===== src/rtl/barrel_shift_stepper_8b_if.sv =====
// Operand/control bundle between a stepper controller and its barrel shifter.
// The master side drives commands and the slave side returns the latched shifter inputs.
interface barrel_shift_stepper_8b_if;
    logic       start;
    logic       stop;
    logic       loop_en;
    logic [7:0] data_in;
    logic       lr_in;
    logic [7:0] a;
    logic       lr;
    logic [2:0] amt;
    logic       busy;
    logic       done;

    modport master (
        output start, stop, loop_en, data_in, lr_in,
        input  a, lr, amt, busy, done
    );

    modport slave (
        input  start, stop, loop_en, data_in, lr_in,
        output a, lr, amt, busy, done
    );
endinterface


===== src/rtl/barrel_shift_stepper_8b.sv =====
// Sweeps the shift amount of a barrel_shifter_lr_8b from 0 to 7, advancing one step per TICK_DIV
// clocks. It can wrap continuously, and it can be aborted with stop.
module barrel_shift_stepper_8b #(
    parameter int unsigned TICK_DIV = 50000000
) (
    input logic                           clk,
    input logic                           reset_n,
    barrel_shift_stepper_8b_if.slave      bus
);

    localparam logic [25:0] TickMax = 26'(TICK_DIV - 1);

    typedef enum logic [1:0] {StIdle, StRun, StFinish} state_e;

    state_e      state_q, state_d;
    logic        start_q;
    logic [7:0]  a_q, a_d;
    logic        lr_q, lr_d;
    logic [2:0]  amt_q, amt_d;
    logic [25:0] tick_q, tick_d;
    logic        launch;
    logic        step;

    assign launch = bus.start & ~start_q;
    assign step   = (tick_q == TickMax);

    always_comb begin
        state_d = state_q;
        a_d     = a_q;
        lr_d    = lr_q;
        amt_d   = amt_q;
        tick_d  = tick_q;
        case (state_q)
            StIdle: begin
                if (launch && !bus.stop) begin
                    state_d = StRun;
                    a_d     = bus.data_in;
                    lr_d    = bus.lr_in;
                    amt_d   = 3'd0;
                    tick_d  = 26'd0;
                end
            end
            StRun: begin
                // Abort wins over a coincident step.
                if (bus.stop) begin
                    state_d = StIdle;
                    amt_d   = 3'd0;
                    tick_d  = 26'd0;
                end else if (step) begin
                    tick_d = 26'd0;
                    if (amt_q != 3'd7) begin
                        amt_d = amt_q + 3'd1;
                    end else if (bus.loop_en) begin
                        amt_d = 3'd0;
                    end else begin
                        state_d = StFinish;
                    end
                end else begin
                    tick_d = tick_q + 26'd1;
                end
            end
            StFinish: state_d = StIdle;
            default:  state_d = StIdle;
        endcase
    end

    // start_q resets high so a start already held at reset release is not taken as an edge.
    always_ff @(posedge clk) begin
        if (!reset_n) begin
            state_q <= StIdle;
            start_q <= 1'b1;
            a_q     <= 8'h00;
            lr_q    <= 1'b0;
            amt_q   <= 3'd0;
            tick_q  <= 26'd0;
        end else begin
            state_q <= state_d;
            start_q <= bus.start;
            a_q     <= a_d;
            lr_q    <= lr_d;
            amt_q   <= amt_d;
            tick_q  <= tick_d;
        end
    end

    assign bus.a    = a_q;
    assign bus.lr   = lr_q;
    assign bus.amt  = amt_q;
    assign bus.busy = (state_q == StRun);
    assign bus.done = (state_q == StFinish);

endmodule

===== src/flat_wrapper.sv =====
// flat-port wrapper written by rule: the top's interface ports become plain ports
module barrel_shift_stepper_8b_flat 
#(
    parameter int unsigned TICK_DIV = 50000000
)
  (clk, reset_n, bus_start, bus_stop, bus_loop_en, bus_data_in, bus_lr_in, bus_a, bus_lr, bus_amt, bus_busy, bus_done);
  barrel_shift_stepper_8b_if bus_i ();
  input logic clk;
  input logic reset_n;
  input wire logic [$bits(bus_i.start)-1:0] bus_start;
  input wire logic [$bits(bus_i.stop)-1:0] bus_stop;
  input wire logic [$bits(bus_i.loop_en)-1:0] bus_loop_en;
  input wire logic [$bits(bus_i.data_in)-1:0] bus_data_in;
  input wire logic [$bits(bus_i.lr_in)-1:0] bus_lr_in;
  output wire logic [$bits(bus_i.a)-1:0] bus_a;
  output wire logic [$bits(bus_i.lr)-1:0] bus_lr;
  output wire logic [$bits(bus_i.amt)-1:0] bus_amt;
  output wire logic [$bits(bus_i.busy)-1:0] bus_busy;
  output wire logic [$bits(bus_i.done)-1:0] bus_done;
  assign bus_i.start = bus_start;
  assign bus_i.stop = bus_stop;
  assign bus_i.loop_en = bus_loop_en;
  assign bus_i.data_in = bus_data_in;
  assign bus_i.lr_in = bus_lr_in;
  assign bus_a = bus_i.a;
  assign bus_lr = bus_i.lr;
  assign bus_amt = bus_i.amt;
  assign bus_busy = bus_i.busy;
  assign bus_done = bus_i.done;
  barrel_shift_stepper_8b #(.TICK_DIV(TICK_DIV)) u_core (.clk(clk), .reset_n(reset_n), .bus(bus_i));
endmodule

===== config.mk =====
export PLATFORM = asap7
export DESIGN_NAME = barrel_shift_stepper_8b_flat
export DESIGN_NICKNAME = d
export VERILOG_FILES = /design/src/rtl/barrel_shift_stepper_8b_if.sv /design/src/rtl/barrel_shift_stepper_8b.sv /design/src/flat_wrapper.sv
export SDC_FILE = /design/constraint.sdc
export NUM_CORES = 1
export LEC_CHECK = 0
export BUFFER_PORTS_ARGS = -buffer_cell BUFx2_ASAP7_75t_R
export CORE_MARGIN = 1
export CORE_UTILIZATION = 55
export CORNER = WC
export CTS_BUF_LIST = BUFx8_ASAP7_75t_R
export DETAILED_ROUTE_END_ITERATION = 8
export PLACE_DENSITY = 0.8
export RECOVER_POWER = 50
export SLEW_MARGIN = 20
export SYNTH_ARGS = -nofsm -noshare
export SYNTH_HDL_FRONTEND = slang
export SYNTH_SLANG_ARGS = --single-unit

===== constraint.sdc =====
# times in ps, capacitances in fF
create_clock -name clk -period 450 [get_ports clk]
set_input_delay 22.5 -clock clk [delete_from_list [all_inputs] [get_ports clk]]
set_output_delay 22.5 -clock clk [all_outputs]
set_load 2 [all_outputs]

**Word-level counts from Yosys, hierarchy flattened**

Cells that the tools add are included.

- Bitwise gates (word level): 2
- Equality and inequality tests: 9
- Multiplexer cells: 16
- Add/subtract/negate cells: 2
- Reductions and logical operators: 8

Operators by type and width:

| cell | number |
|---|---|
| 2-to-1 mux 26 bit | 3 |
| one-hot mux 26 bit (2 select lines) | 1 |
| adder 26 x 1 -> 26 bit (second input constant) | 1 |
| == test 26 bit (second input constant) | 1 |
| 2-to-1 mux 3 bit | 5 |
| 2-to-1 mux 2 bit | 5 |
| inequality test 3 bit (second input constant) | 3 |
| AND reduction 4 bit | 2 |
| one-hot mux 3 bit (2 select lines) | 1 |
| inequality test 4 x 3 -> 1 bit (second input constant) | 1 |
| one-hot mux 2 bit (2 select lines) | 1 |
| AND reduction 2 bit | 2 |
| adder 3 x 1 -> 3 bit (second input constant) | 1 |
| inequality test 3 x 2 -> 1 bit (second input constant) | 1 |
| == test 2 x 1 -> 1 bit (second input constant) | 1 |
| == test 2 bit (second input constant) | 1 |
| logical NOT 2 bit | 1 |
| inequality test 2 x 1 -> 1 bit (second input constant) | 1 |
| nonzero test 2 bit | 1 |
| AND 1 bit | 1 |
| logical AND 1 bit | 1 |
| logical NOT 1 bit | 1 |
| inverter 1 bit | 1 |

- Register bits after elaboration: 41
- Word-level logic and storage cells: 43
- Input port bits: 14

**Longest topological paths before layout**

Gate-level depths: netlist of the first run.

- Depth after elaboration: 5
- Depth in mapped cells: 7

**Worst setup path before layout of the first run**

OpenSTA, ideal clock, no wires.

- Path kind: flip-flop to flip-flop
- Start: register u_core.tick_q[15]
- End: register u_core.tick_q[0]
- Path slack: 7.2 ps
- Clock period less this slack: 442.8 ps
- Arrival: 434.6 ps
- Buffers on the path: 1
- Cell stages (with the launch flop): 7
- Cells stage by stage: DFFHQNx1 -> OR4x1 -> OR5x1 -> OR4x1 -> AO21x2 -> BUFx12f -> AND2x4

- Longest elaborated chain between the ends: 4

Ends and longest elaborated chain:

| what | RTL line | RTL |
|---|---|---|
| start, declared | barrel_shift_stepper_8b.sv:20 | `logic [25:0] tick_q, tick_d;` |
| start signal, assigned | barrel_shift_stepper_8b.sv:82 | `tick_q <= tick_d;` |
| == test 26 bit | barrel_shift_stepper_8b.sv:25 | `assign step = (tick_q == TickMax);` |
| 2-to-1 mux 26 bit | barrel_shift_stepper_8b.sv:49 | `end else if (step) begin` |
| 2-to-1 mux 26 bit | barrel_shift_stepper_8b.sv:45 | `if (bus.stop) begin` |
| one-hot mux 26 bit (2 select lines) | barrel_shift_stepper_8b.sv:33 | `case (state_q)` |

Every way passes these cells.
A chain may end at the register's enable or synchronous reset.

**Final worst setup path of the first run**

- Start: register u_core.tick_q[22]
- End: register u_core.tick_q[13]

Same word-level chain as after synthesis.

==> out/summary.txt, run 1 <==
Status -> completed
Routed Antenna Nets -> 0
Routed wire length per instance -> 1.613 µm
Htree depth -> 2
Yosys top cell area share -> 0.3497
Setup Buffers After CTS -> 0
CTS tree -> done
Multi-input gate area -> 18.60 µm²
Drc violations -> 0
Pre-CTS setup slack -> 27.49 ps
Post-Route Skew -> 3.738 ps
Hpwl dp -> 435.1 µm
Drt pass-1 iters -> 4
Post-layout minimum cycle time -> 430.4 ps
Hold Fails Final Rpt -> 0
Sw frac -> 0.2338
Syn_area_per_cell -> 0.1310 µm²
Commonest non-fill, non-tap cell in the layout -> BUFx2
Clock network power share -> 0.395
RD Place Congestion -> 0.5266
Nets -> 311
Worst slew pin tran -> 113.1 ps
TritonCTS buffer count -> 5
FF+latch count, synth -> 41
Global-route wire length before repair -> 943 µm
Clock net sink count -> 41
VDD IR-drop max -> 1294 µV
Post-synth top area cell -> DFFHQNx1
Final period util -> 0.9564
Sequential power share -> 0.535
Die Area -> 97.69 µm²
Max Cap Violations -> 0
Max Freq -> 2.323 GHz
Via density -> 6.492
Area growth, synth to finish -> 13.05%
Setup TNS -> 0 ps
Initial core utilization -> 0.5776
P_leak -> 0.5489 µW
Hold Crit Class -> in -> reg
Core ar. -> 59.19 µm²
Io pins -> 28
Port-buffer cells -> 27
Root Driver -> BUFx8
Count of cell types in the netlist -> 35
Share of cells above drive strength 1 -> 0.4463
Die Y -> 9.884 µm
Final wirelength -> 571 µm
Post-CTS Resized -> 0
Largest net degree at the start of global routing -> 23
Slew Viols, Final -> 0
Die width -> 9.884 µm
CP endpoint kind -> flip-flop
Antenna cells -> 0
Pwr dens -> 4193 nW/µm²
Critical Path RT -> 516 ps
Syn nets -> 275
# setup viols final -> 0
Global Route Usage Sum -> 0.07403
Net switching power -> 37.88 µW
Synthesized area -> 34.19 µm²
Internal cell power -> 123.6 µW
Crit start category -> flip-flop
FP Rows -> 28
Clock tree buffer depth -> 2
Setup Crit Path Kind -> reg -> reg
Register Area -> 11.96 µm²
Dominant cells by area after synthesis -> DFFHQNx1, XNOR2x2, AND2x4, INVx1, AND3x1
Via Count -> 2298
RSZ-0062 raised after global routing -> no
Gate power share -> 0.070
Seq/Total Area, Yosys -> 0.3497
Worst-path fanout max -> 13
Clk slew on worst S/H paths -> 26 ps
Commonest non-fill, non-tap cells in the layout -> BUFx2, DFFHQNx1, INVx1
GRT Residual Overflow -> 0
Initial DRC count -> 44
Fillcell total -> 303
Worst setup margin -> 19.61 ps
Cells after synthesis -> 261
Vias in the first global route -> 2200
Slew headroom -> 0.6464
Worst path arrival time -> 496 ps
Synth warn -> 1
Worst-skew pair later-pin latency -> 69 ps
## flip-flops by register name, indices dropped and copies added (netlist names)
signal	flops
u_core.bus.lr	1
u_core.bus.amt	3
u_core.bus.a	8
u_core.state_q	2
u_core.tick_q	26
u_core.start_q	1
## worst max-delay path, stage by stage (launching register included)
cell and delay, ps:
DFFHQNx1 92, OR4x1 68, OR5x1 81, OR4x1 64, AO21x2 47, BUFx6f 39
AND2x4 34
## synth_stat cells, drive strengths merged
cell / count
OAI21: 5
OR3: 13
NAND3: 4
INV: 39
AND5: 4
OR5: 7
XNOR2: 16
AND3: 20
AND4: 10
DFFHQN: 41
NOR2: 10
OA21: 6
AO221: 1
OA211: 10
XOR2: 1
OR4: 8
NOR3: 4
AO211: 1
BUF: 18
AO21: 5
AND2: 23
AO32: 1
OR2: 10
NAND2: 4
## cell families after synthesis
group / synth area share
AO/OA/AOI/OAI: 0.09680
AND/OR/NAND/NOR: 0.3676
buffers and inverters: 0.1062
XOR/XNOR: 0.07974
flip-flops: 0.3497
## per-layer routing
metal	track usage	wire (µm)	vias up
M7	0	0	-
M6	0	0	0
M5	0.03015	24	0
M4	0.01943	31	32
M3	0.1520	290	97
M2	0.1576	224	1218
M1	-	-	951
## power by group through the flow
stage / logic, µW / clock network, µW / registers [µW]
after CTS: 11.3 / 64.0 / 86.8
after floorplan: 9.17 / 0 / 89.8
after global routing: 11.9 / 66.8 / 86.8
final: 11.3 / 64.0 / 86.8
after detailed placement: 11.1 / 0 / 89.8
after global placement: 11.0 / 0 / 89.8
## cell type report
| type | instances | share of cell area |
|---|---|---|
| Tap cell | 56 | 0.04225 |
| Clock buffer | 5 | 0.02263 |
| Multi-Input combinational cell | 163 | 0.4813 |
| Inverter | 39 | 0.04413 |
| Clock inverter | 3 | 0.006790 |
| Timing Repair Buffer | 47 | 0.09355 |
| Sequential cell | 41 | 0.3093 |
## stage by stage
step | total power [µW] | hold slack, ps | std cells | cell area (µm²) | utilization
2_1_floorplan | 98.99 | 31.49 | 261 | 34.19 | -
3_3_place_gp | 100.8 | 61.77 | 344 | 37.37 | 0.6313
3_5_place_dp | 100.9 | 63.94 | 344 | 37.37 | 0.6313
4_1_cts | 162.1 | 15.94 | 354 | 38.65 | 0.6530
5_1_grt | 165.4 | 17.06 | 354 | 38.65 | 0.6530
6_report | 162.1 | 16.55 | 354 | 38.65 | 0.6530
## worst paths after layout
| check | endpoint | depth (start not counted) | startpoint | slack (ps) |
|---|---|---|---|---|
| hold / removal | u_core.state_q[0] | 2 | reset_n | 17 |
| hold reg to reg | u_core.tick_q[1] | 2 | u_core.tick_q[1] | 106 |
| setup / recovery | u_core.tick_q[13] | 6 | u_core.tick_q[22] | 20 |
| setup reg to reg | u_core.tick_q[13] | 6 | u_core.tick_q[22] | 20 |
## repair_timing
| action | CTS | global route |
|---|---|---|
| endpoints found under the hold margin | 1 | 0 |
| setup endpoints to repair | 0 | 0 |
| hold buffers | 2 | 0 |
No activity file was read; power rests on OpenSTA's default activity.
==> run 2: changes to the inputs <==
--- a/config.mk
+++ b/config.mk
@@ -5,6 +5,7 @@
 export SDC_FILE = /design/constraint.sdc
 export NUM_CORES = 1
 export LEC_CHECK = 0
+export ABC_AREA = 1
 export BUFFER_PORTS_ARGS = -buffer_cell BUFx2_ASAP7_75t_R
 export CORE_MARGIN = 1
 export CORE_UTILIZATION = 55
==> run 2 against run 1 <==
- wire length is 3.2% higher
- clock power hardly changed
- clock skew is 0.88 ps higher
- via count is 6.4% higher
- design area is 8.8% higher
- synthesized area is 5.5% higher
- register-to-register slack better by 4 ps
- worst setup slack better by 3.9 ps
- global-route usage is 0.30 points higher
- critical path depth is 3 higher
- utilization is 1.4 points higher
- largest power group unchanged
==> out/summary.txt, run 2 <==
Simple-Gate Fraction of Synth Area -> 0.4234 (+0.05584)
GRT Residual Overflow -> 0 (unchanged)
Clk slew on worst S/H paths -> 27 ps (about the same)
Fraction of registers with async set/reset -> 0 (unchanged)
Global Route Usage Sum -> 0.07702 (+0.002983)
Post-synth top area cell -> DFFHQNx1
RD Place Congestion -> 0.5815 (+10%)
Routed Antenna Nets -> 0 (unchanged)
Setup Buffers After CTS -> 0 (unchanged)
Clock tree buffer depth -> 2 (unchanged)
Adder-cell share of the synthesized area -> 0 (unchanged)
Post-Route Skew -> 4.620 ps (+0.8821 ps)
Multi-input gate area -> 21.83 µm² (+17%)
# setup viols final -> 0 (unchanged)
Final wirelength -> 589 µm (+3.2%)
Dominant cells by area after synthesis -> DFFHQNx1, NOR2x1, NAND2x1, OA21x2, INVx1
Drt pass-1 iters -> 2 (-2)
Post-CTS Resized -> 0 (unchanged)
Nets -> 355 (+14%)
Via Count -> 2446 (+6.4%)
Post-layout minimum cycle time -> 426.5 ps (-3.875 ps)
RSZ-0062 raised after global routing -> no
FP Rows -> 29 (+3.6%)
TritonCTS buffer count -> 5 (unchanged)
Hold Path Depth -> 2 (unchanged)
Worst-skew pair later-pin latency -> 69 ps (about the same)
Fraction of synthesized cell area in xor and xnor cells -> 0.02222 (-0.05752)
Worst R2R Path Depth -> 9 (+3)
Number of flip-flops in the largest register -> 26 (unchanged)
R2R setup slack -> 23 ps (+4 ps)
Hold Crit Class -> in -> reg
CTS tree -> done
Seq/Total Area, Yosys -> 0.3313 (-0.01837)
Worst path top cell family by delay -> simple AND/OR/NAND/NOR gates
Die Y -> 10.10 µm (+2.2%)
Commonest non-fill, non-tap cells in the layout -> BUFx2, NOR2x1, DFFHQNx1
Register Area -> 11.96 µm² (unchanged)
Setup TNS -> 0 ps (unchanged)
Hold EP -> u_core.state_q[1]
Status -> completed
Clock net sink count -> 41 (unchanged)
Share of cells above drive strength 1 -> 0.3421 (-0.1042)
Via density -> 6.115 (-5.8%)
Port-buffer cells -> 27 (unchanged)
Htree depth -> 2 (unchanged)
Final instance area -> 42.05 µm² (+8.8%)
Antenna cells -> 0 (unchanged)
Tot Pwr -> 164.0 µW (+1.2%)
Pwr dens -> 3901 nW/µm² (-7.0%)
Core ar. -> 63.00 µm² (+6.4%)
Worst-path fanout max -> 14 (+1)
CP cell instances -> NOR2x2 > NAND2x2 > NOR2x1 > NAND2x1 > OAI21x1 > AOI21x1 > BUFx3 > INVx3 > AOI211x1
Crit path depth -> 9 (+3)
Post-synth top flop -> DFFHQNx1
Commonest cells in the netlist -> DFFHQNx1, NOR2x1, INVx1, NAND2x1, OA21x2
Max Cap Violations -> 0 (unchanged)
Syn nets -> 304 (+11%)
Syn_area_per_cell -> 0.1244 µm² (-5.0%)
Most flop-heavy register -> u_core.tick_q
Synth warn -> 1 (unchanged)
Crit path buffers/inverters -> 2 (+1)
Setup Crit Path Kind -> reg -> reg
Critical-path top delay cell -> DFFHQNx1
Yosys top cell area share -> 0.3313 (-0.01837)
Global-route wire length before repair -> 1015 µm (+7.6%)
FF+latch count, synth -> 41 (unchanged)
Io pins -> 28 (unchanged)
Complex-gate fraction of the synthesized area -> 0.1592 (+0.06239)
Crit start category -> flip-flop
Worst path arrival time -> 472 ps (-24 ps)
Final Non-Filler Cells -> 400 (+13%)
Vias in the first global route -> 2360 (+7.3%)
Drc violations -> 0 (unchanged)
Die Area -> 102.0 µm² (+4.4%)
Die width -> 10.10 µm (+2.2%)
Root Driver -> BUFx8
VDD IR-drop max -> 1591 µV (+23%)
Hold Crit Start -> reset_n
CP endpoint kind -> flip-flop
Finished Core Util -> 0.6674 (+0.01448)
Count of cell types in the netlist -> 28 (-20%)
Hold Fails Final Rpt -> 0 (unchanged)
Worst slew pin tran -> 126.0 ps (+12.89 ps)
Critical register-to-register path startpoint -> u_core.tick_q[0]
Cells after synthesis -> 290 (+11%)
Hold-fix buffers, CTS -> 10 (+8)
Initial core utilization -> 0.5728 (-0.004789)
Post-DP Area -> 40.18 µm² (+7.5%)
Reg2reg end -> u_core.tick_q[3]
Hpwl dp -> 453.3 µm (+4.2%)
P_leak -> 0.5164 µW (-5.9%)
Max Freq -> 2.345 GHz (+0.91%)
Routed wire length per instance -> 1.473 µm (-8.7%)
Largest net degree at the start of global routing -> 15 (-35%)
Final period util -> 0.9478 (-0.008611)
Slew Viols, Final -> 0 (unchanged)
Critical Path RT -> 495 ps (-21 ps)
Synthesized area -> 36.09 µm² (+5.5%)
Fillcell total -> 352 (+16%)
Largest family of logic cells by synthesized area -> simple AND/OR/NAND/NOR gates
Placed Instances -> 382 (+11%)
Initial DRC count -> 49 (+11%)
Area growth, synth to finish -> 16.52%
Commonest non-fill, non-tap cell in the layout -> BUFx2
Crit path largest cell delay -> 100 ps (+8 ps)
Slew headroom -> 0.6062 (-0.04029)
[run 2: changes by cell type after synthesis, sizes merged, moves of 6 or more]
| cell | change |
|---|---|
| OR5 | -7 |
| AOI21 | +11 |
| NOR2 | +34 |
| XNOR2 | -13 |
| OR4 | -7 |
| AND2 | -12 |
| OA211 | -10 |
| NAND3 | +7 |
| NAND2 | +33 |
| NOR3 | +6 |
| OA21 | +18 |
| OR3 | -9 |
| BUF | -12 |
[run 2: power by group]
group,total [µW],switching (µW),internal [µW],leakage [µW]
combinational,13.3,7.42,5.47,0.391
clock,63.8,31.4,32.4,0.0207
sequential,86.9,0.527,86.3,0.104
[run 2: worst max path at each step]
stage / start / to / slack, ps
floorplan: u_core.tick_q[12] / u_core.tick_q[10] / 45
global placement: u_core.tick_q[0] / u_core.tick_q[6] / 34
detailed placement: u_core.tick_q[0] / u_core.tick_q[3] / 20
CTS: u_core.tick_q[0] / u_core.tick_q[3] / 18
global route: u_core.tick_q[0] / u_core.tick_q[3] / 1
finish: u_core.tick_q[0] / u_core.tick_q[3] / 23
[run 2: stage by stage]
| stage | setup slack (ps) | hold slack [ps] |
|---|---|---|
| after floorplan | 45.06 | 39.48 |
| after global placement | 33.56 | 65.21 |
| after detailed placement | 20.24 | 65.37 |
| after CTS | 17.68 | 4.222 |
| after global routing | 1.459 | 4.342 |
| final | 23.48 | 4.829 |
[run 2: cell type report]
type                            count  share of cell area
Timing Repair Buffer               50             0.08703
Sequential cell                    41              0.2843
Clock buffer                        5             0.02080
Inverter                           40             0.04230
Multi-Input combinational cell    203              0.5191
Clock inverter                      3            0.006241
Tap cell                           58             0.04022
[run 2: layer usage]
layer  wire length, µm  vias up  global-route usage
M1                   -     1032                   -
M7                   0        -                   0
M3                 300       89              0.1615
M6                   0        0                   0
M5                  18        0             0.02451
M2                 236     1300              0.1651
M4                  34       25             0.02230
[run 2: cells by family after synthesis]
group                     count (synthesis)
AOI/OAI and AO/OA                        53
xor gates and xnor gates                  5
buffers and inverters                    46
DFF                                      41
and+or+nand+nor                         145
